--- src/rtl/dff_deser_pkg.sv ---
// Shared types and constants for the serial-to-parallel deserializer.
// Holds the FSM encoding, the delivered-word counter width and the bit-counter width helper.
package dff_deser_pkg;

  typedef enum logic [1:0] {
    IDLE  = 2'd0,
    SHIFT = 2'd1,
    STALL = 2'd2
  } state_e;

  localparam int WORD_CNT_W = 16;

  // Bit counter must index 0..width-1; never narrower than one bit.
  function automatic int cnt_width(input int width);
    return (width > 1) ? $clog2(width) : 1;
  endfunction

endpackage

--- src/rtl/dff_deser_outreg.sv ---
// Single-entry output holding register: load has priority, otherwise a handshake empties it.
// dout keeps its last value after a drain so downstream always sees a stable word.
module dff_deser_outreg
  import dff_deser_pkg::*;
#(
  parameter int WIDTH = 8
) (
  input  logic             clk,
  input  logic             rst,
  input  logic             load,
  input  logic [WIDTH-1:0] load_dat,
  input  logic             dout_ready,
  output logic [WIDTH-1:0] dout,
  output logic             dout_valid,
  output logic             fire
);

  logic [WIDTH-1:0] dout_q;
  logic [WIDTH-1:0] dout_d;
  logic             valid_q;
  logic             valid_d;

  always_comb begin
    fire    = valid_q && dout_ready;
    dout_d  = dout_q;
    valid_d = valid_q;
    // A load on the same edge as a drain replaces the word without a bubble.
    if (load) begin
      dout_d  = load_dat;
      valid_d = 1'b1;
    end else if (fire) begin
      valid_d = 1'b0;
    end
  end

  always_ff @(posedge clk or posedge rst) begin
    if (rst) begin
      dout_q  <= '0;
      valid_q <= 1'b0;
    end else begin
      dout_q  <= dout_d;
      valid_q <= valid_d;
    end
  end

  assign dout       = dout_q;
  assign dout_valid = valid_q;

endmodule

--- src/rtl/dff_deser.sv ---
// Deserializer behind the single-bit flop stage: assembles WIDTH-bit words from din.
// A completed word with no free output slot parks in the shifter and drops din_ready.
module dff_deser
  import dff_deser_pkg::*;
#(
  parameter int WIDTH     = 8,
  parameter int MSB_FIRST = 1
) (
  input  logic                  clk,
  input  logic                  rst,
  input  logic                  din,
  input  logic                  din_valid,
  output logic                  din_ready,
  input  logic                  flush,
  output logic [WIDTH-1:0]      dout,
  output logic                  dout_valid,
  input  logic                  dout_ready,
  output logic                  busy,
  output logic [WORD_CNT_W-1:0] word_cnt
);

  localparam int             CW       = cnt_width(WIDTH);
  localparam logic [CW-1:0]  CNT_LAST = CW'(WIDTH - 1);

  state_e                  state_q, state_d;
  logic [CW-1:0]           cnt_q, cnt_d;
  logic [WIDTH-1:0]        sreg_q, sreg_d;
  logic [WORD_CNT_W-1:0]   word_cnt_q, word_cnt_d;

  logic                    accept;
  logic                    slot_free;
  logic                    load;
  logic                    fire;
  logic [WIDTH-1:0]        load_dat;
  logic [WIDTH-1:0]        shifted;

  assign din_ready = (state_q != STALL);
  assign accept    = din_valid && din_ready;
  assign slot_free = !dout_valid || dout_ready;

  always_comb begin
    if (MSB_FIRST != 0) begin
      shifted = {sreg_q[WIDTH-2:0], din};
    end else begin
      shifted = {din, sreg_q[WIDTH-1:1]};
    end

    state_d  = state_q;
    cnt_d    = cnt_q;
    sreg_d   = sreg_q;
    load     = 1'b0;
    load_dat = shifted;

    case (state_q)
      IDLE, SHIFT: begin
        if (flush) begin
          state_d = IDLE;
          cnt_d   = '0;
          sreg_d  = '0;
        end else if (accept) begin
          if (cnt_q == CNT_LAST) begin
            cnt_d = '0;
            if (slot_free) begin
              load    = 1'b1;
              state_d = IDLE;
              sreg_d  = '0;
            end else begin
              state_d = STALL;
              sreg_d  = shifted;
            end
          end else begin
            state_d = SHIFT;
            cnt_d   = cnt_q + CW'(1);
            sreg_d  = shifted;
          end
        end
      end
      // Only the outreg can be occupied here, so dout_ready alone frees it.
      STALL: begin
        if (dout_ready) begin
          load     = 1'b1;
          load_dat = sreg_q;
          state_d  = IDLE;
          sreg_d   = '0;
        end
      end
      default: begin
        state_d = IDLE;
        cnt_d   = '0;
        sreg_d  = '0;
      end
    endcase
  end

  always_comb begin
    word_cnt_d = word_cnt_q + {{(WORD_CNT_W-1){1'b0}}, fire};
  end

  always_ff @(posedge clk or posedge rst) begin
    if (rst) begin
      state_q    <= IDLE;
      cnt_q      <= '0;
      sreg_q     <= '0;
      word_cnt_q <= '0;
    end else begin
      state_q    <= state_d;
      cnt_q      <= cnt_d;
      sreg_q     <= sreg_d;
      word_cnt_q <= word_cnt_d;
    end
  end

  dff_deser_outreg #(
    .WIDTH(WIDTH)
  ) u_outreg (
    .clk       (clk),
    .rst       (rst),
    .load      (load),
    .load_dat  (load_dat),
    .dout_ready(dout_ready),
    .dout      (dout),
    .dout_valid(dout_valid),
    .fire      (fire)
  );

  assign busy     = (state_q != IDLE);
  assign word_cnt = word_cnt_q;

endmodule

--- config.mk ---
export PLATFORM = ihp-sg13g2
export DESIGN_NAME = dff_deser
export DESIGN_NICKNAME = d
export VERILOG_FILES = /design/src/rtl/dff_deser_pkg.sv /design/src/rtl/dff_deser_outreg.sv /design/src/rtl/dff_deser.sv
export SDC_FILE = /design/constraint.sdc
export NUM_CORES = 1
export LEC_CHECK = 0
export ABC_CLOCK_PERIOD_IN_PS = 1450
export BUFFER_PORTS_ARGS = -buffer_cell sg13g2_buf_2
export CAP_MARGIN = 20
export CELL_PAD_IN_SITES_DETAIL_PLACEMENT = 1
export CELL_PAD_IN_SITES_GLOBAL_PLACEMENT = 1
export CORE_UTILIZATION = 40
export CTS_BUF_LIST = sg13g2_buf_8
export DETAILED_ROUTE_END_ITERATION = 6
export GPL_ROUTABILITY_DRIVEN = 0
export PLACE_DENSITY = 0.73
export SYNTH_ARGS = -nofsm -noshare
export SYNTH_HDL_FRONTEND = slang
export SYNTH_HIERARCHICAL = 1
export SYNTH_SLANG_ARGS = --single-unit
--- constraint.sdc ---
create_clock -name clk -period 1.45 [get_ports clk]
set_input_delay 0.29 -clock clk [delete_from_list [all_inputs] [get_ports clk]]
set_output_delay 0.29 -clock clk [all_outputs]
set_load 0.03 [all_outputs]
==> results_dict.tcl, run 1 <==
set metrics [dict create \
    ant_nets 0 \
    grt_pass1_vias 1392 \
    drt_first_pass_iters 4 \
    coreArea_mm2 0.00768 \
    multi_input_area_mm2 0.00114 \
    clock_latency_ns 0.17 \
    drv_slew 0 \
    cp_max_fo 8 \
    htree_levels 3 \
    max_freq_mhz 789 \
    min_path_type "in -> reg" \
    final_core_util_pct 48.2 \
    swShare_pct 16.2 \
    wl_metal3_mm 2.34 \
    synth_comb_area_leader "simple AND/OR/NAND/NOR gates" \
    synth_area_leaders "dfrbpq_1 59%, nand2_1 5.5%, xnor2_1 5.5%" \
    antenna_found_initial 0 \
    reg2reg_from "state_q[1]" \
    startpoint "state_q[1]" \
    layoutNonFillerInstCount 215 \
    yosysSeqAreaShare_pct 59.0 \
    drt_wl_total_mm 5.60 \
    start_util_pct 41.1 \
    critPathCaptureType "flip-flop" \
    cts_setup_buffers 0 \
    cts-buffers-inserted 9 \
    synth_top_area_share_pct 59.0 \
    maxCapViolCount 0 \
    post-route-cell-area_mm2 0.00370 \
    p_clk_share_pct 31.1 \
    hold_start "dout_ready" \
    syn-num-nets 170 \
    setup_tns_ns 0 \
    final_hold_viol_count 0 \
    yosys_warnings 4 \
    dp_hpwl_mm 4.30 \
    netlist_area_mm2 0.00316 \
    antennaDiodeCount 0 \
    yosys.area.top_type "dfrbpq_1" \
    synth_top_flop_cell "dfrbpq_1" \
    clockBufferDepth 2 \
    area_delta_synth_final_pct 17.1 \
    taps 0 \
    holdBufCountCts 0 \
    period_minus_slack_ns 1.27 \
    drv_fanout 0 \
    dieArea_mm2 0.0153 \
    clock_sinks 38 \
    synthTopCellsByCount "38 x dfrbpq_1, 24 x nand2_1, 19 x o21ai_1" \
    post_drt_wl_per_cell_um 26.0 \
    rsz0062_at_grt "no" \
    port-buffer-count 32 \
    clockRootBuffer "buf_8" \
    combPwrFrac_pct 5.1 \
    fin_nets 221 \
    drc 0 \
    vias_per_cell 5.86 \
    ys_types 24 \
    drive_gt1_share_pct 20.5 \
    grt_use_total_pct 5.46 \
    intPower_mw 1.98 \
    p_leak_nw 248 \
    cts_resized 0 \
    grt_max_degree 9 \
    synth-simple-area-share_pct 14.8 \
    grt_overflow_total 0 \
    finalCritPeriodShare_pct 87.4 \
    die_w_um 124 \
    critical_path_required_ns 1.48 \
    dr_total_vias 1260 \
    pin_count 33 \
    synth-xor-area-share_pct 7.82 \
    path_clk_slew_ns 0.03 \
    dieHeight_um 124 \
    status "finished, final reports clean" \
    metal2Wirelength_mm 3.25 \
    cts_tree "built" \
    pwr-share-seq_pct 63.8 \
    wl_metal4_um 7 \
    synth-compound-area-share_pct 8.33 \
    dp_cells 204 \
    rows 23 \
    ys_seq_elements 38 \
    grt_first_pass_wirelength_mm 8.99 \
    critPathLaunchType "flip-flop" \
    worstMarginPinSlew_ns 0.228 \
    seq_area_mm2 0.00186 \
    place_area_mm2 0.00347 \
    synth_cells 164 \
    avgSynthCellArea_um2 19.3 \
    power.net_switching_mw 0.385 \
    skew_ns 0.00379 \
    fillCellCount 518 \
    path_class "reg -> reg" \
    synthMuxAreaShare_pct 5.17 \
    drt-initial-drc-count 54 \
    worstPathArrival_ns 1.30 \
    vdd_drop_max_mv 6.90 \
    worst_slack_ns 0.183 \
    setup_violations 0 \
    place_ws_ns 0.106 \
    relSlewSlack_pct 90.9 \
    synth.most_common_cell "dfrbpq_1" \
    p_per_area_mw_per_mm2 640 \
]
-- cell usage in the layout, fill, tap and decap left out, types with 2 or more instances in the layout --
master    count
dfrbpq_1     38
buf_2        33
nand2_1      24
o21ai_1      19
inv_1        18
xnor2_1      12
buf_1        10
mux2_1        9
buf_8         9
nand4_1       6
nand3_1       6
xor2_1        5
nor2_1        4
a21o_1        4
and2_1        4
nor3_1        2
or2_1         2
a22oi_1       2
a21oi_1       2
-- cell families (layout without fill, tap and decap cells) --
logic type | count (synthesis) | count (layout)
buffers and inverters | 20 | 71
xor gates and xnor gates | 17 | 17
DFF | 38 | 38
AOI/OAI and AO/OA | 27 | 27
muxes | 9 | 9
and+or+nand+nor | 53 | 53
-- area by class of cell --
type	count	area share (%)
clock buffer	9	5.74
clock inverter	2	0.294
inverter	16	2.36
multi-input combinational	106	30.8
sequential	38	50.3
timing repair buffer	44	10.5
-- metrics by stage --
step,power [mW],hold WS (ns)
final,2.37,0.283
after global routing,2.45,0.271
after CTS,2.39,0.270
after detailed placement,1.64,0.285
after global placement,1.64,0.271
after floorplan,1.59,0.262
-- worst max-delay path, cell delays in order (launching register included) --
cell and delay, ns:
dfrbpq_1 0.21, nor2b_1 0.23, inv_1 0.13, o21ai_1 0.17, buf_1 0.22, nand2_1 0.10
o21ai_1 0.06
-- layer usage --
layer	part of all wire, %	vias up	global-route usage, %
Metal5	0.13	-	0
Metal2	58	574	14.4
Metal1	-	680	-
Metal4	0.13	2	0
Metal3	42	4	8.26
-- registers in the layout, indices dropped and copies added (netlist names) --
name                 count
u_outreg/dout            8
cnt_q                    3
u_outreg/dout_valid      1
sreg_q                   8
word_cnt                16
state_q                  2
-- path summary, 6_finish.rpt --
kind	cells past startpoint	to	slack [ns]
hold / removal	2	state_q[1]	0.28
setup / recovery	6	sreg_q[0]	0.18
hold reg to reg	1	word_cnt[9]	0.29
max in group asynchronous	3	sreg_q[0]	0.71
setup reg to reg	6	sreg_q[0]	0.18
min in group asynchronous	2	u_outreg/dout[1]	0.44
-- power by group through the flow --
| stage | registers [mW] | logic [mW] | clock network (mW) |
|---|---|---|---|
| after floorplan | 1.54 | 0.0557 | 0 |
| after global placement | 1.52 | 0.118 | 0 |
| after detailed placement | 1.52 | 0.122 | 0 |
| after CTS | 1.51 | 0.123 | 0.755 |
| after global routing | 1.52 | 0.133 | 0.798 |
| final | 1.51 | 0.121 | 0.736 |
(Power assumes the default switching activity.)
==> inputs of run 2 (changes only) <==
- ABC_CLOCK_PERIOD_IN_PS: 1450 -> 1580
- clock period: 1.45 -> 1.58 ns (I/O delays scaled with it)
==> run 2 against run 1 <==
Clock skew fell by 0.0023 ns. Global-route usage fell by 0.12 points. Total power fell by 8.4%. Utilization fell by 0.26 points. Clock power fell by 8.8%.
==> results_dict.tcl, run 2 (same netlist as run 1, synthesis figures left out) <==
set metrics [dict create \
    swShare_pct 16.1 \
    finalCritPeriodShare_pct 82.0 \
    rsz0062_at_grt "no" \
    ant_nets 0 \
    holdBufCountCts 0 \
    status "finished, final reports clean" \
    drt_first_pass_iters 4 \
    maxCapViolCount 0 \
    combPwrFrac_pct 5.1 \
    pwr-share-seq_pct 64.0 \
    dp_hpwl_mm 4.26 \
    antenna_found_initial 0 \
    dp_cells 202 \
    cts_tree "built" \
    largest_reg_flops 16 \
    setup_violations 0 \
    metal2Wirelength_mm 3.09 \
    path_class "reg -> reg" \
    worstMarginPinSlew_ns 0.226 \
    cts-buffers-inserted 9 \
    grt_pass1_vias 1369 \
    clockBufferDepth 2 \
    drive_gt1_share_pct 20.7 \
    dr_total_vias 1253 \
    drv_fanout 0 \
    drv_slew 0 \
    cp_max_fo 6 \
    cts_resized 0 \
    p_per_area_mw_per_mm2 589 \
    vias_per_cell 5.88 \
    grt_first_pass_wirelength_mm 8.88 \
    taps 0 \
    pin_count 33 \
    dieHeight_um 124 \
    rows 23 \
    skew_ns 0.00146 \
    clock_latency_ns 0.17 \
    start_util_pct 41.1 \
    clockRootBuffer "buf_8" \
    layoutNonFillerInstCount 213 \
    dieArea_mm2 0.0153 \
    grt_use_total_pct 5.34 \
    place_area_mm2 0.00345 \
    intPower_mw 1.82 \
    final_hold_viol_count 0 \
    post_drt_wl_per_cell_um 25.8 \
    coreArea_mm2 0.00768 \
    post-route-cell-area_mm2 0.00368 \
    worstPathArrival_ns 1.35 \
    drc 0 \
    grt_max_degree 9 \
    fillCellCount 512 \
    antennaDiodeCount 0 \
    wl_metal3_mm 2.38 \
    layout_commonest_cell "dfrbpq_1" \
    p_leak_nw 250 \
    wl_metal4_um 36 \
    port-buffer-count 32 \
    critical_path_required_ns 1.63 \
    drt_wl_total_mm 5.50 \
    area_delta_synth_final_pct 16.5 \
    critPathCaptureType "flip-flop" \
    cts_setup_buffers 0 \
    grt_overflow_total 0 \
    die_w_um 124 \
    path_clk_slew_ns 0.03 \
    final_cell_mix "38 x dfrbpq_1, 34 x buf_2, 24 x nand2_1" \
    period_minus_slack_ns 1.30 \
    vdd_drop_max_mv 5.12 \
    ff2ff_setup_slack_ns 0.28 \
    critPathLaunchType "flip-flop" \
    p_clk_share_pct 31.0 \
    min_path_type "reg -> reg" \
    power.net_switching_mw 0.348 \
    hold_slack_ns 0.281 \
    max_freq_mhz 772 \
    fin_nets 219 \
    htree_levels 3 \
    relSlewSlack_pct 91.0 \
    setup_tns_ns 0 \
    finalPower_mw 2.17 \
    drt-initial-drc-count 48 \
    clock_sinks 38 \
]
-- run 2: per-stage QoR --
stage | util, % | worst slack (ns)
floorplan | - | 0.266
global placement | 45.0 | 0.153
detailed placement | 45.0 | 0.112
CTS | 47.9 | 0.276
global route | 47.9 | 0.113
finish | 47.9 | 0.285
-- run 2: layer usage --
metal	share of wire [%]	track usage, %	vias to the layer above
Metal5	0	0	-
Metal4	0.65	0	0
Metal3	43	7.69	8
Metal2	56	14.6	568
Metal1	-	-	677
-- run 2: critical path, cell delays in order (launching register included) --
cell and delay (ns):
dfrbpq_1 0.23, and2_1 0.18, nand4_1 0.21, nor4_2 0.24, buf_1 0.14, nand2_1 0.08, xnor2_1 0.09
-- run 2: power by group through the flow --
| stage | registers, mW | logic [mW] | clock network [mW] |
|---|---|---|---|
| floorplan | 1.41 | 0.0511 | 0 |
| global placement | 1.39 | 0.108 | 0 |
| detailed placement | 1.40 | 0.111 | 0 |
| CTS | 1.39 | 0.113 | 0.691 |
| global route | 1.39 | 0.122 | 0.734 |
| finish | 1.39 | 0.110 | 0.671 |
-- run 2: area by class of cell --
type | count | area, um2 | share of cell area (%)
sequential | 38 | 1860 | 50.6
clock buffer | 9 | 212 | 5.77
clock inverter | 2 | 10.9 | 0.296
timing repair buffer | 42 | 367 | 9.97
inverter | 16 | 87.1 | 2.37
multi-input combinational | 106 | 1140 | 31.0
-- run 2: final timing paths --
kind,startpoint,to,cells after the start
worst max register to register,u_outreg/dout_valid,word_cnt[11],6
min in group asynchronous,rst,u_outreg/dout[2],2
worst max-delay path,u_outreg/dout_valid,word_cnt[11],6
max in group asynchronous,rst,state_q[1],3
worst min register to register,word_cnt[15],word_cnt[15],1
worst min-delay path,word_cnt[15],word_cnt[15],1
==> inputs of run 3 (changes only) <==
- ABC_CLOCK_PERIOD_IN_PS: 1580 -> 1200
- clock period: 1.58 -> 1.2 ns (I/O delays scaled with it)
==> run 3 against run 2 <==
Sequential share of layout area is 1.6 points lower. Routed wire length grew 4.1%. Non-clock buffer count grew 11. Utilization is 1.7 points higher. Highest routed layer unchanged. Largest power group unchanged. Setup slack worse by 0.20 ns. Count of clock-buffer cells in the layout is the same. Flip-flop and latch count is the same. Via count is 7.7% higher.
==> results_dict.tcl, run 3 (same netlist as run 1, synthesis figures left out) <==
set metrics [dict create \
    antenna_found_initial 0 \
    dieHeight_um 124 \
    cp_max_fo 6 \
    hold_slack_ns 0.266 \
    clockRootBuffer "buf_8" \
    rows 23 \
    fillCellCount 521 \
    p_leak_nw 241 \
    clock_sinks 38 \
    pin_count 33 \
    dieArea_mm2 0.0153 \
    drt_first_pass_iters 4 \
    hold_start "din" \
    clockBufferDepth 2 \
    drv_fanout 0 \
    rsz0062_at_grt "yes" \
    p_per_area_mw_per_mm2 762 \
    grt_overflow_total 0 \
    finalCritPeriodShare_pct 93.1 \
    antennaDiodeCount 0 \
    post_drt_wl_per_cell_um 25.0 \
    critPathCaptureType "flip-flop" \
    relSlewSlack_pct 90.8 \
    cts-buffers-inserted 9 \
    worstPathArrival_ns 1.16 \
    start_util_pct 41.1 \
    critPathLaunchType "flip-flop" \
    period_minus_slack_ns 1.12 \
    dr_total_vias 1349 \
    reg2reg_from "u_outreg/dout_valid" \
    largest_reg_flops 16 \
    final_cell_mix "35 x dfrbpq_1, 35 x buf_2, 24 x nand2_1" \
    dp_cells 210 \
    clock_latency_ns 0.17 \
    drt_wl_total_mm 5.73 \
    final_core_util_pct 49.6 \
    path_class "reg -> reg" \
    vias_per_cell 5.89 \
    ant_nets 0 \
    drive_gt1_share_pct 22.3 \
    startpoint "u_outreg/dout_valid" \
    vdd_drop_max_mv 4.96 \
    setup_violations 0 \
    grt_use_total_pct 5.38 \
    final_hold_viol_count 0 \
    skew_ns 0.00377 \
    worst_slack_ns 0.0832 \
    worstMarginPinSlew_ns 0.231 \
    grt_pass1_vias 1392 \
    path_clk_slew_ns 0.03 \
    cts_tree "built" \
    grt_max_degree 9 \
    fin_nets 230 \
    grt_first_pass_wirelength_mm 9.09 \
    max_freq_mhz 895 \
    port-buffer-count 32 \
    coreArea_mm2 0.00768 \
    critical_path_required_ns 1.25 \
    drc 0 \
    drt-initial-drc-count 86 \
    htree_levels 3 \
    maxCapViolCount 0 \
    holdBufCountCts 0 \
    die_w_um 124 \
    taps 0 \
    layoutNonFillerInstCount 229 \
    drv_slew 0 \
    area_delta_synth_final_pct 20.7 \
    dp_hpwl_mm 4.38 \
    min_path_type "in -> reg" \
    status "finished, final reports clean" \
    place_ws_ns -0.0208 \
]
[run 3: final timing paths]
kind / to / slack [ns] / depth (start not counted)
setup reg to reg: word_cnt[12] / 0.08 / 6
setup / recovery: word_cnt[12] / 0.08 / 6
hold / removal: sreg_q[0] / 0.27 / 3
min in group asynchronous: u_outreg/dout[2] / 0.38 / 2
hold reg to reg: word_cnt[15] / 0.28 / 1
max in group asynchronous: word_cnt[14] / 0.48 / 3
[run 3: area by class of cell]
cell class                 count  area, um2  area share, %
inverter                      16       87.1           2.28
sequential                    38       1870           49.0
clock buffer                   9        212           5.57
timing repair buffer          53        464           12.2
multi-input combinational    106       1140           30.0
clock inverter                 7       38.1           1.00
[run 3: layer usage]
layer   global-route usage, %  vias to the layer above  wire length (um)
Metal1                      -                      702                 -
Metal2                   15.0                      641              3380
Metal3                   7.53                        6              2340
Metal4                      0                        0                17
Metal5                      0                        -                 0
[run 3: what timing repair did]
item,in CTS,in global routing
setup buffers,0,3
resized for setup,0,5
setup endpoints to repair,0,14
[run 3: power by group]
part | total (mW) | switching, mW | internal [mW]
clock | 0.928 | 0.360 | 0.568
sequential | 1.83 | 0.0390 | 1.79
combinational | 0.147 | 0.0916 | 0.0549
[run 3: metrics by stage]
stage	total power, mW	setup TNS (ns)	instance area (um2)
after global routing	3.00	-0.00219	3810
after CTS	2.92	0	3780
final	2.90	0	3810
after global placement	1.98	0	3530
after floorplan	1.92	0	3160
after detailed placement	1.99	-0.0208	3530
[run 3: worst max-delay path, stage by stage, from the launching register on]
cell      delay (ns)
dfrbpq_2        0.21
and2_1          0.11
nand4_1         0.16
nor4_2          0.19
buf_1           0.15
nand2_1         0.07
xnor2_1         0.10
